==> config.mk <==
export PLATFORM = ihp-sg13g2
export DESIGN_NAME = sync_memory_p
export DESIGN_NICKNAME = d
export VERILOG_FILES = /design/src/rtl/mem_pkg.sv /design/src/rtl/mem_rd_pipe.sv /design/src/rtl/sync_memory_p.sv
export SDC_FILE = /design/constraint.sdc
export NUM_CORES = 1
export LEC_CHECK = 0
export ABC_AREA = 1
export BUFFER_PORTS_ARGS = -buffer_cell sg13g2_buf_2
export CORE_MARGIN = 25
export CORE_UTILIZATION = 62
export DETAILED_ROUTE_END_ITERATION = 8
export PLACE_DENSITY = 0.94
export SYNTH_ARGS = -nofsm -noshare
export SYNTH_HDL_FRONTEND = slang
export SYNTH_HIERARCHICAL = 1
export SYNTH_SLANG_ARGS = --single-unit
==> constraint.sdc <==
create_clock -name clk -period 1.3 [get_ports clk]
set_input_delay 0.065 -clock clk [delete_from_list [all_inputs] [get_ports clk]]
set_output_delay 0.065 -clock clk [all_outputs]
set_load 0.01 [all_outputs]
==> src/rtl/mem_pkg.sv <==
// ---------------------------------------------------------------------------
// mem_pkg
// Shared definitions for the sync_memory_p slice.
//   - default values for the word width, address width and read latency
//   - the two-state controller enum used by the top level
// ---------------------------------------------------------------------------
package mem_pkg;

  localparam int MEM_DATA_W_DEF = 8;
  localparam int MEM_ADDR_W_DEF = 5;
  localparam int MEM_RD_LAT_DEF = 1;

  // CLEAR sweeps zeros through the whole array; READY services rd/wr/clr.
  typedef enum logic {
    CLEAR = 1'b0,
    READY = 1'b1
  } mem_state_e;

endpackage

==> src/rtl/mem_rd_pipe.sv <==
// ---------------------------------------------------------------------------
// mem_rd_pipe
// RD_LAT-stage delay line carrying read data and its valid flag from the
// array read port to the block outputs.
//
// Ports:
//   clk_i    in   clock, rising edge
//   rst_ni   in   asynchronous active-low reset (clears valids and data)
//   valid_i  in   a read is issued this cycle
//   data_i   in   array word addressed by the issued read
//   valid_o  out  last stage holds a fresh read result
//   data_o   out  last stage data, held while no new result arrives
// ---------------------------------------------------------------------------
module mem_rd_pipe
  import mem_pkg::*;
#(
  parameter int DATA_W = MEM_DATA_W_DEF,
  parameter int RD_LAT = MEM_RD_LAT_DEF
) (
  input  logic              clk_i,
  input  logic              rst_ni,
  input  logic              valid_i,
  input  logic [DATA_W-1:0] data_i,
  output logic              valid_o,
  output logic [DATA_W-1:0] data_o
);

  logic [RD_LAT-1:0] valid_q;
  logic [DATA_W-1:0] data_q [RD_LAT];

  // A data stage only loads when the stage feeding it is valid, so the last
  // stage keeps its previous result between reads.
  always_ff @(posedge clk_i or negedge rst_ni) begin
    if (!rst_ni) begin
      valid_q <= '0;
      for (int i = 0; i < RD_LAT; i++) begin
        data_q[i] <= '0;
      end
    end else begin
      valid_q[0] <= valid_i;
      if (valid_i) begin
        data_q[0] <= data_i;
      end
      for (int i = 1; i < RD_LAT; i++) begin
        valid_q[i] <= valid_q[i-1];
        if (valid_q[i-1]) begin
          data_q[i] <= data_q[i-1];
        end
      end
    end
  end

  assign valid_o = valid_q[RD_LAT-1];
  assign data_o  = data_q[RD_LAT-1];

endmodule

==> src/rtl/sync_memory_p.sv <==
// ---------------------------------------------------------------------------
// sync_memory_p
// Single-port synchronous-write memory with a hardware zero-sweep and a
// configurable read latency.  After reset, and on every accepted clr pulse,
// the controller walks every location writing zero; requests are ignored
// while that sweep runs.
//
// Ports:
//   clk       in   clock, rising edge
//   rst_n     in   asynchronous active-low reset
//   clr       in   pulse requesting a full-array zero sweep
//   rd        in   read request
//   wr        in   write request (wins over rd in the same cycle)
//   addr      in   word address for rd/wr
//   data_in   in   write data
//   data_out  out  registered read data, held between reads
//   rd_valid  out  data_out carries a new read result this cycle
//   busy      out  zero sweep in progress
// ---------------------------------------------------------------------------
module sync_memory_p
  import mem_pkg::*;
#(
  parameter int DATA_W = MEM_DATA_W_DEF,
  parameter int ADDR_W = MEM_ADDR_W_DEF,
  parameter int RD_LAT = MEM_RD_LAT_DEF
) (
  input  logic              clk,
  input  logic              rst_n,
  input  logic              clr,
  input  logic              rd,
  input  logic              wr,
  input  logic [ADDR_W-1:0] addr,
  input  logic [DATA_W-1:0] data_in,
  output logic [DATA_W-1:0] data_out,
  output logic              rd_valid,
  output logic              busy
);

  localparam int                DEPTH     = 2 ** ADDR_W;
  localparam logic [ADDR_W-1:0] LAST_ADDR = '1;

  mem_state_e        state_q, state_d;
  logic [ADDR_W-1:0] sweep_q, sweep_d;

  logic [DATA_W-1:0] mem_q [DEPTH];

  logic              mem_we;
  logic [ADDR_W-1:0] mem_waddr;
  logic [DATA_W-1:0] mem_wdata;
  logic              rd_issue;

  // Controller: the array write port is shared between the sweep and user
  // writes.  clr beats wr, and wr beats rd.
  always_comb begin
    state_d   = state_q;
    sweep_d   = sweep_q;
    mem_we    = 1'b0;
    mem_waddr = addr;
    mem_wdata = data_in;
    rd_issue  = 1'b0;

    case (state_q)
      CLEAR: begin
        mem_we    = 1'b1;
        mem_waddr = sweep_q;
        mem_wdata = '0;
        sweep_d   = sweep_q + 1'b1;
        if (sweep_q == LAST_ADDR) begin
          state_d = READY;
        end
      end
      READY: begin
        if (clr) begin
          state_d = CLEAR;
          sweep_d = '0;
        end else if (wr) begin
          mem_we = 1'b1;
        end else if (rd) begin
          rd_issue = 1'b1;
        end
      end
      default: begin
        state_d = CLEAR;
        sweep_d = '0;
      end
    endcase
  end

  always_ff @(posedge clk or negedge rst_n) begin
    if (!rst_n) begin
      state_q <= CLEAR;
      sweep_q <= '0;
    end else begin
      state_q <= state_d;
      sweep_q <= sweep_d;
    end
  end

  // No reset on the array so it maps onto RAM; the sweep does the zeroing.
  always_ff @(posedge clk) begin
    if (mem_we) begin
      mem_q[mem_waddr] <= mem_wdata;
    end
  end

  // The first pipe stage captures the addressed word at the request edge,
  // which is the registered read port of the RAM.
  mem_rd_pipe #(
    .DATA_W(DATA_W),
    .RD_LAT(RD_LAT)
  ) u_rd_pipe (
    .clk_i  (clk),
    .rst_ni (rst_n),
    .valid_i(rd_issue),
    .data_i (mem_q[addr]),
    .valid_o(rd_valid),
    .data_o (data_out)
  );

  assign busy = (state_q == CLEAR);

endmodule

==> results.yml, run 1 <==
floorplan:
  std_cell_rows: 52
  start_util_pct: 63.5
  dieArea_um2: 62700
  io-pin-count: 28
  fp.coreArea_um2: 39200
  nWellTaps: 0
  die_y_um: 250
  die_w_um: 250
synthesis:
  ys.flop_type: "dfrbpq_1"
  synth_area_leaders: "dfrbpq_1 (53%), nand2_1 (15%), o21ai_1 (9.6%)"
  netlist_top_cells_count: "nand2_1 (527), dfrbpq_1 (271), o21ai_1 (263), nand3_1 (163)"
  ys_ff_latch: 271
  synth_warnings: 4
  netlist_instances: 1625
  synth_most_common_cell: "nand2_1"
  seq_area_frac_synth_pct: 53.3
  synth_cell_type_count: 24
  yosysTopAreaCell: "dfrbpq_1"
  syn_area_um2: 24900
  netlist.area_leader.share_pct: 53.3
  avgSynthCellArea_um2: 15.3
detailed_routing:
  drc_errors: 0
  drtIter0Drc: 3119
  antenna_left: 0
  wl_per_cell_um: 42.8
  vias_per_cell: 7.80
  routed_wirelength_um: 90500
  dr_wl_metal3_um: 31500
  num_vias: 16498
  drt-metal2-wl_um: 33800
  metal4WireLength_um: 23800
  first_pass_iters: 5
cts:
  cts_buffer_depth: 3
  cts_tree: "done"
  clock_sinks: 271
  root_buffer: "buf_8"
  cts_buffers: 43
  cts_max_level: 3
  clock_latency_ns: 0.33
  cts.reportedPaths.clkPinSlew_ns: 0.03
final_layout:
  area_growth_pct: 25.3
  fin_nets: 2127
  drive_above_1_share_pct: 16.7
  n_antenna_cell: 0
  final_area_um2: 31200
placement:
  dpl_cell_area_um2: 27900
  port_buffers: 27
  place_hpwl_um: 40000
  gp_congestion: 0.542
power_and_ir_drop:
  power.density_nw_per_um2: 986
  intPower_w: 0.0219
  ir_drop_v: 0.0307
  total_power_w: 0.0308
  swShare_pct: 28.9
  seq_power_share_pct: 49.7
  switchingPower_w: 0.00888
  p_leak_nw: 833
  pwr-share-comb_pct: 24.7
  clkPwrFrac_pct: 25.6
worst_setup_path:
  crit_type: "reg2reg"
  crit_required_ns: 1.45
  arrival_ns: 1.68
  reg2reg_setup_slack_ns: -0.23
  worstReg2RegStart: "state_q"
  cp-start-kind: "flop"
  reg2reg_depth: 8
  worstPathMaxFanout: 7
  reg2reg_to: "mem_q[10][3]"
  end_kind: "flop"
timing:
  final.setup_skew_ns: 0.0258
  hold_violations: 0
  clock.fmax_mhz: 653
  setup_ws_ns: -0.232
  min_period_ns: 1.53
  fin_crit_sh_pct: 118
  setup_viol: 263
  slew_viol_final: 0
  relSlewSlack_pct: 83.7
  drv_fanout: 0
  worst_pin_slew_ns: 0.409
  rsz0062_at_grt: "yes"
grt:
  antenna_found_initial: 0
  grt_pass1_wl_um: 112000
  grt_max_degree: 9
  grtUsageTotal_pct: 15.7
  grt_overflow_total: 0
  first_global_vias: 14213
run_status:
  status: "finished with violations"
  violations: "setup timing"
flow_run:
  cap_violations: 0
min_path:
  hp-class: "in2reg"
  hp-start: "clr"
  whs_endpoint: "sweep_q[0]"
  hold_path_depth: 3
## logic make-up after synthesis
group	share of synthesized area [%]
AOI/OAI and AO/OA	10.8
DFF	53.3
other	0.0291
buffers and inverters	7.59
and+or+nand+nor	28.3
## registers in the layout (all words and copies together) (netlist names)
register	flops
mem_q	256
u_rd_pipe/data_o	8
sweep_q	5
state_q	1
u_rd_pipe/valid_o	1
## stage by stage
step	setup WS, ns	hold WS, ns	std cells	utilization, %	TNS [ns]
floorplan	0.152	0.162	1880	-	0
global placement	-0.0153	0.238	2021	71.0	-0.0419
detailed placement	-0.116	0.259	2021	71.0	-4.59
CTS	-0.0176	0.0230	2085	77.0	-0.0609
global route	-0.210	0.0567	2114	79.5	-27.52
finish	-0.232	0.0890	2114	79.5	-26.91
## layer usage
metal   global-route usage [%]  share of wire (%)  vias to the layer above
Metal4                    6.05                 26                      223
Metal2                    38.8                 37                     7478
Metal3                    20.6                 35                     2586
Metal5                  0.0943                1.6                        -
Metal1                       -                  -                     6211
## area by class of cell
type	instances	area, µm²
clock buffers	49	2030
clock inverters	1	5.44
inverters	70	428
tie cells	256	1860
multi-input cells	1165	9870
repair buffers	302	3740
fillers	1038	8030
flip-flops and latches	271	13300
## worst max-delay path: stages, from the launching register on
cell	delay, ns
dfrbpq_2	0.25
buf_8	0.12
nor2_2	0.05
a21oi_2	0.16
nand2_2	0.11
nor2_2	0.17
nand2_2	0.16
buf_8	0.13
o21ai_1	0.22
## how the worst max path moves through the flow
stage	start	end	slack, ns
3_3_place_gp	addr[0]	u_rd_pipe/data_o[4]	-0.02
4_1_cts	state_q	mem_q[31][1]	-0.02
5_1_grt	state_q	mem_q[10][5]	-0.21
6_report	state_q	mem_q[10][3]	-0.23
3_5_place_dp	state_q	mem_q[31][1]	-0.12
2_1_floorplan	state_q	mem_q[24][7]	0.15
## power groups by stage
stage / combinational (W) / sequential, W / clock (W)
4_1_cts: 0.00578 / 0.0150 / 0.00753
3_5_place_dp: 0.00501 / 0.0150 / 0
5_1_grt: 0.00778 / 0.0153 / 0.00801
6_report: 0.00759 / 0.0153 / 0.00788
2_1_floorplan: 0.00363 / 0.0147 / 0
3_3_place_gp: 0.00472 / 0.0149 / 0
## repair_timing
item                                    CTS  global route
setup buffers                            11            30
hold endpoints to repair                  4             0
endpoints found under the setup margin  261           248
gates resized for setup                  27           133
hold buffers                              3             0
pin swaps                                13            41
## cells in the final DEF (no fill, tap or decap), drive strengths merged
cell / synthesis / layout
a21oi: 31 / 31
buf: 118 / 348
dfrbpq: 271 / 271
dlygate4sd3: 0 / 3
inv: 70 / 71
nand2: 578 / 578
nand2b: 64 / 64
nand3: 163 / 163
nand3b: 18 / 18
nand4: 1 / 1
nor2: 41 / 41
nor2b: 4 / 4
nor3: 2 / 2
o21ai: 263 / 263
tiehi: 1 / 256
Power figures use the tool's default switching activity.
==> run 2, diff against run 1 <==
--- a/config.mk
+++ b/config.mk
@@ -8,9 +8,9 @@
 export ABC_AREA = 1
 export BUFFER_PORTS_ARGS = -buffer_cell sg13g2_buf_2
 export CORE_MARGIN = 25
-export CORE_UTILIZATION = 62
+export CORE_UTILIZATION = 65
 export DETAILED_ROUTE_END_ITERATION = 8
-export PLACE_DENSITY = 0.94
+export PLACE_DENSITY = 0.95
 export SYNTH_ARGS = -nofsm -noshare
 export SYNTH_HDL_FRONTEND = slang
 export SYNTH_HIERARCHICAL = 1
==> constraint.sdc (replaced) <==
create_clock -name clk -period 1.9 [get_ports clk]
set_input_delay 0.095 -clock clk [delete_from_list [all_inputs] [get_ports clk]]
set_output_delay 0.095 -clock clk [all_outputs]
set_load 0.01 [all_outputs]
==> results.yml, run 2 (synthesis gave the netlist of run 1 again) <==
run_status:
  status: "finished, final reports clean"
final_layout:
  layout.cells.non_filler: 2031
  largest_reg_flops: 256
  drive_above_1_share_pct: 8.37
  layout_commonest_cell: "nand2_1"
  fin_nets: 2044
  n_antenna_cell: 0
  largest_register: "mem_q"
  layout_common_cells: "nand2_1 (527), dfrbpq_1 (271), o21ai_1 (263)"
  area_growth_pct: 16.7
  fillerInstances: 1382
  fin_util_pct: 77.2
worst_setup_path:
  cp-start-kind: "flop"
  crit_required_ns: 2.06
  crit_type: "reg2reg"
  worstPathMaxFanout: 8
  crit_top_cell: "buf_1"
  slowest_stage: "dfrbpq_1"
  cp_slowest_stage_delay_ns: 0.23
  crit_chain: "buf_1 > buf_1 > o21ai_1 > nand2_1 > nor2_1 > buf_2 > nand2_2 > buf_1 > o21ai_1"
  end_kind: "flop"
  arrival_ns: 1.83
power_and_ir_drop:
  p_leak_nw: 750
  power.density_nw_per_um2: 650
  total_power_w: 0.0189
  ir_drop_v: 0.0396
timing:
  worst_pin_slew_ns: 0.360
  relSlewSlack_pct: 85.7
  setup_viol: 0
  tns_ns: 0
  setup_ws_ns: 0.230
  slew_viol_final: 0
  final.setup_skew_ns: 0.00710
  fin_crit_sh_pct: 87.9
  min_period_ns: 1.67
  rsz0062_at_grt: "no"
  hold_violations: 0
  drv_fanout: 0
  clock.fmax_mhz: 599
detailed_routing:
  num_vias: 13449
  drtIter0Drc: 1451
  drc_errors: 0
  vias_per_cell: 6.62
  antenna_left: 0
  wl_per_cell_um: 29.5
  first_pass_iters: 5
  routed_wirelength_um: 59900
floorplan:
  start_util_pct: 66.2
  std_cell_rows: 51
  dieArea_um2: 60400
  io-pin-count: 28
  nWellTaps: 0
  die_w_um: 246
  die_y_um: 246
  fp.coreArea_um2: 37700
placement:
  port_buffers: 27
  place_hpwl_um: 39400
  gp_congestion: 0.501
  placedCellCount: 1980
  dpl_worst_slack_ns: 0.296
cts:
  cts_max_level: 3
  cts_tree: "done"
  clock_sinks: 271
  root_buffer: "buf_8"
  cts_buffer_depth: 3
  cts.reportedPaths.clkPinSlew_ns: 0.03
  cts_setup_buffers: 0
  cts.repair.resized: 0
  clock_latency_ns: 0.31
  cts_buffers: 43
flow_run:
  cap_violations: 0
grt:
  antenna_found_initial: 0
  first_global_vias: 12665
  grt_overflow_total: 0
  grtUsageTotal_pct: 12.9
  grt_max_degree: 9
  grt_pass1_wl_um: 92600
min_path:
  hp-class: "in2reg"
run 2: changes by cell type in the layout (fill, tap and decap cells not counted), moves of 7 or more:
cell | previous run | this run
buf_8 | 67 | 9
nor2_2 | 16 | 9
nand2_2 | 73 | 51
buf_2 | 86 | 44
nand2_1 | 505 | 527
nor2_1 | 25 | 32
buf_4 | 53 | 8
buf_1 | 101 | 166
run 2: path summary, 6_finish.rpt:
check,slack (ns),end,startpoint,cells past startpoint
worst max-delay path,0.23,mem_q[29][5],state_q,9
worst min register to register,0.29,mem_q[15][5],mem_q[15][5],2
max in group asynchronous,1.01,u_rd_pipe/data_o[0],rst_n,4
worst min-delay path,0.06,sweep_q[0],clr,3
min in group asynchronous,0.34,sweep_q[1],rst_n,2
worst max register to register,0.23,mem_q[29][5],state_q,9
run 2: worst max-delay path: cells and delay by family (launching register included):
kind	cells	cell delay, ns
compound gates	2	0.24
buf+inv	4	0.66
flops	1	0.23
simple gates	3	0.39
run 2: layout make-up:
cell class	count	area, µm²	area share [%]
flip-flops and latches	271	13300	45.7
multi-input cells	1165	9750	33.5
clock buffers	49	2030	6.97
tie cells	256	1860	6.39
repair buffers	219	1740	5.97
inverters	70	423	1.45
clock inverters	1	5.44	0.0187
run 2: where the power goes:
group	internal [W]	switching (W)	total, W
Clock	0.00339	0.00176	0.00516
Sequential	0.00969	0.000579	0.0103
Combinational	0.00107	0.00238	0.00345
run 2: layer usage:
| layer | vias up | track usage (%) | wire [µm] |
|---|---|---|---|
| Metal5 | - | 0.175 | 414 |
| Metal3 | 1160 | 17.4 | 23100 |
| Metal4 | 37 | 2.95 | 8440 |
| Metal1 | 6038 | - | - |
| Metal2 | 6214 | 33.2 | 27900 |
run 2: what timing repair did:
item / 4_1_cts / 5_1_grt
endpoints found under the setup margin: 0 / 0
hold buffers: 1 / 0
endpoints found under the hold margin: 2 / 0
run 2: per-stage QoR:
| stage | hold slack [ns] | cell area [µm²] |
|---|---|---|
| finish | 0.0601 | 29100 |
| global route | 0.0363 | 29100 |
| CTS | 0.0336 | 29100 |
| detailed placement | 0.279 | 27000 |
| global placement | 0.275 | 27000 |
| floorplan | 0.192 | 26800 |
==> run 3, diff against run 2 <==
--- a/config.mk
+++ b/config.mk
@@ -13,5 +13,4 @@
 export PLACE_DENSITY = 0.95
 export SYNTH_ARGS = -nofsm -noshare
 export SYNTH_HDL_FRONTEND = slang
-export SYNTH_HIERARCHICAL = 1
 export SYNTH_SLANG_ARGS = --single-unit
==> results.yml, run 3 <==
grt:
  grtUsageTotal_pct: 11.9
  grt_overflow_total: 0
  first_global_vias: 11969
  grt_pass1_wl_um: 83500
  antenna_found_initial: 0
  grt_max_degree: 9
final_layout:
  multi_input_area_um2: 9680
  n_antenna_cell: 0
  final_area_um2: 28700
  fin_nets: 1993
  largest_register: "mem_q"
  layout_common_cells: "nand2_1 (457), dfrbpq_1 (271), o21ai_1 (267)"
  largest_reg_flops: 256
  fillerInstances: 1474
  area_growth_pct: 16.5
  drive_above_1_share_pct: 7.32
  layout_commonest_cell: "nand2_1"
  register_area_um2: 13300
floorplan:
  die_y_um: 245
  start_util_pct: 66.0
  fp.coreArea_um2: 37400
  nWellTaps: 0
  dieArea_um2: 59900
  std_cell_rows: 51
  io-pin-count: 28
  die_w_um: 245
worst_setup_path:
  cp_slowest_stage_delay_ns: 0.26
  crit_type: "reg2reg"
  path_delay_family: "buffers and inverters"
  cp.depth: 9
  crit_required_ns: 2.04
  arrival_ns: 2.00
  worstPathMaxFanout: 8
  crit_chain: "buf_1 > nor2_1 > a21oi_1 > nand2_1 > nor2_1 > buf_2 > nand2_2 > buf_1 > o21ai_1"
  cp-start-kind: "flop"
  end_kind: "flop"
  critPathBufInv: 3
  slowest_stage: "dfrbpq_1"
  reg2reg_depth: 9
detailed_routing:
  wl_per_cell_um: 27.3
  vias_per_cell: 6.33
  drtIter0Drc: 1178
  first_pass_iters: 5
  num_vias: 12543
  antenna_left: 0
  routed_wirelength_um: 54000
  drc_errors: 0
synthesis:
  yosysTopAreaCell: "dfrbpq_1"
  ys_ff_latch: 271
  seq_area_frac_synth_pct: 53.8
  synth_most_common_cell: "nand2_1"
  synth_warnings: 1
  syn_area_um2: 24700
  netlist_top_cells_count: "nand2_1 (457), dfrbpq_1 (271), o21ai_1 (267), nand3_1 (171), nand2b_1 (97)"
  ys.flop_type: "dfrbpq_1"
  netlist.area_leader.share_pct: 53.8
  netlist_instances: 1580
  synth_area_leaders: "dfrbpq_1 (54%), nand2_1 (13%), o21ai_1 (9.8%)"
  avgSynthCellArea_um2: 15.6
  synth_cell_type_count: 24
placement:
  dpl_worst_slack_ns: 0.253
  port_buffers: 27
  gp_congestion: 0.502
  dpl_cell_area_um2: 26700
  place_hpwl_um: 37600
cts:
  clock_sinks: 271
  root_buffer: "buf_8"
  hold_buffers: 0
  clock_latency_ns: 0.31
  cts_buffers: 43
  cts_max_level: 3
  cts.reportedPaths.clkPinSlew_ns: 0.03
  cts_setup_buffers: 0
  cts.repair.resized: 0
  cts_buffer_depth: 3
  cts_tree: "done"
timing:
  tns_ns: 0
  final.setup_skew_ns: 0.00911
  slew_viol_final: 0
  min_period_ns: 1.85
  hold_violations: 0
  clock.fmax_mhz: 540
  setup_ws_ns: 0.0466
  rsz0062_at_grt: "no"
  drv_fanout: 0
  worst_pin_slew_ns: 0.433
  fin_crit_sh_pct: 97.5
  relSlewSlack_pct: 82.7
  setup_viol: 0
power_and_ir_drop:
  intPower_w: 0.0140
  swShare_pct: 24.2
  power.density_nw_per_um2: 644
  pwr-share-comb_pct: 17.8
  clkPwrFrac_pct: 27.6
  seq_power_share_pct: 54.6
  p_leak_nw: 733
  ir_drop_v: 0.0299
  switchingPower_w: 0.00448
run_status:
  status: "finished, final reports clean"
min_path:
  hp-class: "in2async"
flow_run:
  cap_violations: 0
run 3: cell count changes in the layout (fill, tap and decap cells not counted), sizes merged, moves of 2 or more:
cell,delta
a21o,+2
nor2,+22
o21ai,+4
nand2b,+33
nand2,-87
nor2b,-4
a21oi,-5
nand3,+8
buf,-4
inv,-28
nand3b,+9
run 3: per-layer routing:
| layer | vias up | GRT usage, % | routed length [µm] |
|---|---|---|---|
| Metal5 | - | 0 | 170 |
| Metal4 | 24 | 1.06 | 5310 |
| Metal3 | 796 | 17.1 | 22200 |
| Metal2 | 5790 | 31.0 | 26300 |
| Metal1 | 5933 | - | - |
run 3: layout make-up:
class                      count  share of cell area, %
sequential                   271                   46.2
clock buffer                  49                   7.05
timing repair buffer         214                   5.73
multi-input combinational   1147                   33.7
tie                          256                   6.47
inverter                      42                  0.840
clock inverter                 1                 0.0189
run 3: worst paths after layout:
path	startpoint	endpoint	slack [ns]
min in group clk	clr	sweep_q[1]	0.06
max in group asynchronous	rst_n	state_q	1.47
worst min register to register	mem_q[29][4]	mem_q[29][4]	0.28
worst min-delay path	rst_n	u_rd_pipe.data_o[7]	0.06
worst max register to register	state_q	mem_q[3][6]	0.05
worst max-delay path	state_q	mem_q[3][6]	0.05
run 3: worst register-to-register path, delay by kind of cell, from the launching register on:
family / cells / stage delay [ns]
buffers and inverters: 3 / 0.58
DFF: 1 / 0.26
and+or+nand+nor: 4 / 0.55
AOI/OAI and AO/OA: 2 / 0.30
run 3: metrics by stage:
| step | instances | utilization [%] | power, W | hold WS (ns) |
|---|---|---|---|---|
| 2_1_floorplan | 1835 | - | 0.0124 | 0.192 |
| 3_3_place_gp | 1930 | 71.4 | 0.0130 | 0.275 |
| 3_5_place_dp | 1930 | 71.4 | 0.0132 | 0.279 |
| 4_1_cts | 1980 | 76.9 | 0.0184 | 0.0339 |
| 5_1_grt | 1980 | 76.9 | 0.0191 | 0.0220 |
| 6_report | 1980 | 76.9 | 0.0185 | 0.0617 |
run 3: power groups by stage:
stage | registers [W] | logic (W) | clock network, W
after floorplan | 0.00993 | 0.00247 | 0
after global placement | 0.0101 | 0.00293 | 0
after detailed placement | 0.0101 | 0.00306 | 0
after CTS | 0.0101 | 0.00319 | 0.00510
after global routing | 0.0102 | 0.00358 | 0.00530
final | 0.0101 | 0.00329 | 0.00510
run 3: kinds of logic after synthesis:
kind of cell	count (synthesis)	share of synthesized area, %
AOI/OAI and AO/OA	295	10.9
buffers and inverters	161	6.91
DFF	271	53.8
other	1	0.0294
and+or+nand+nor	852	28.3
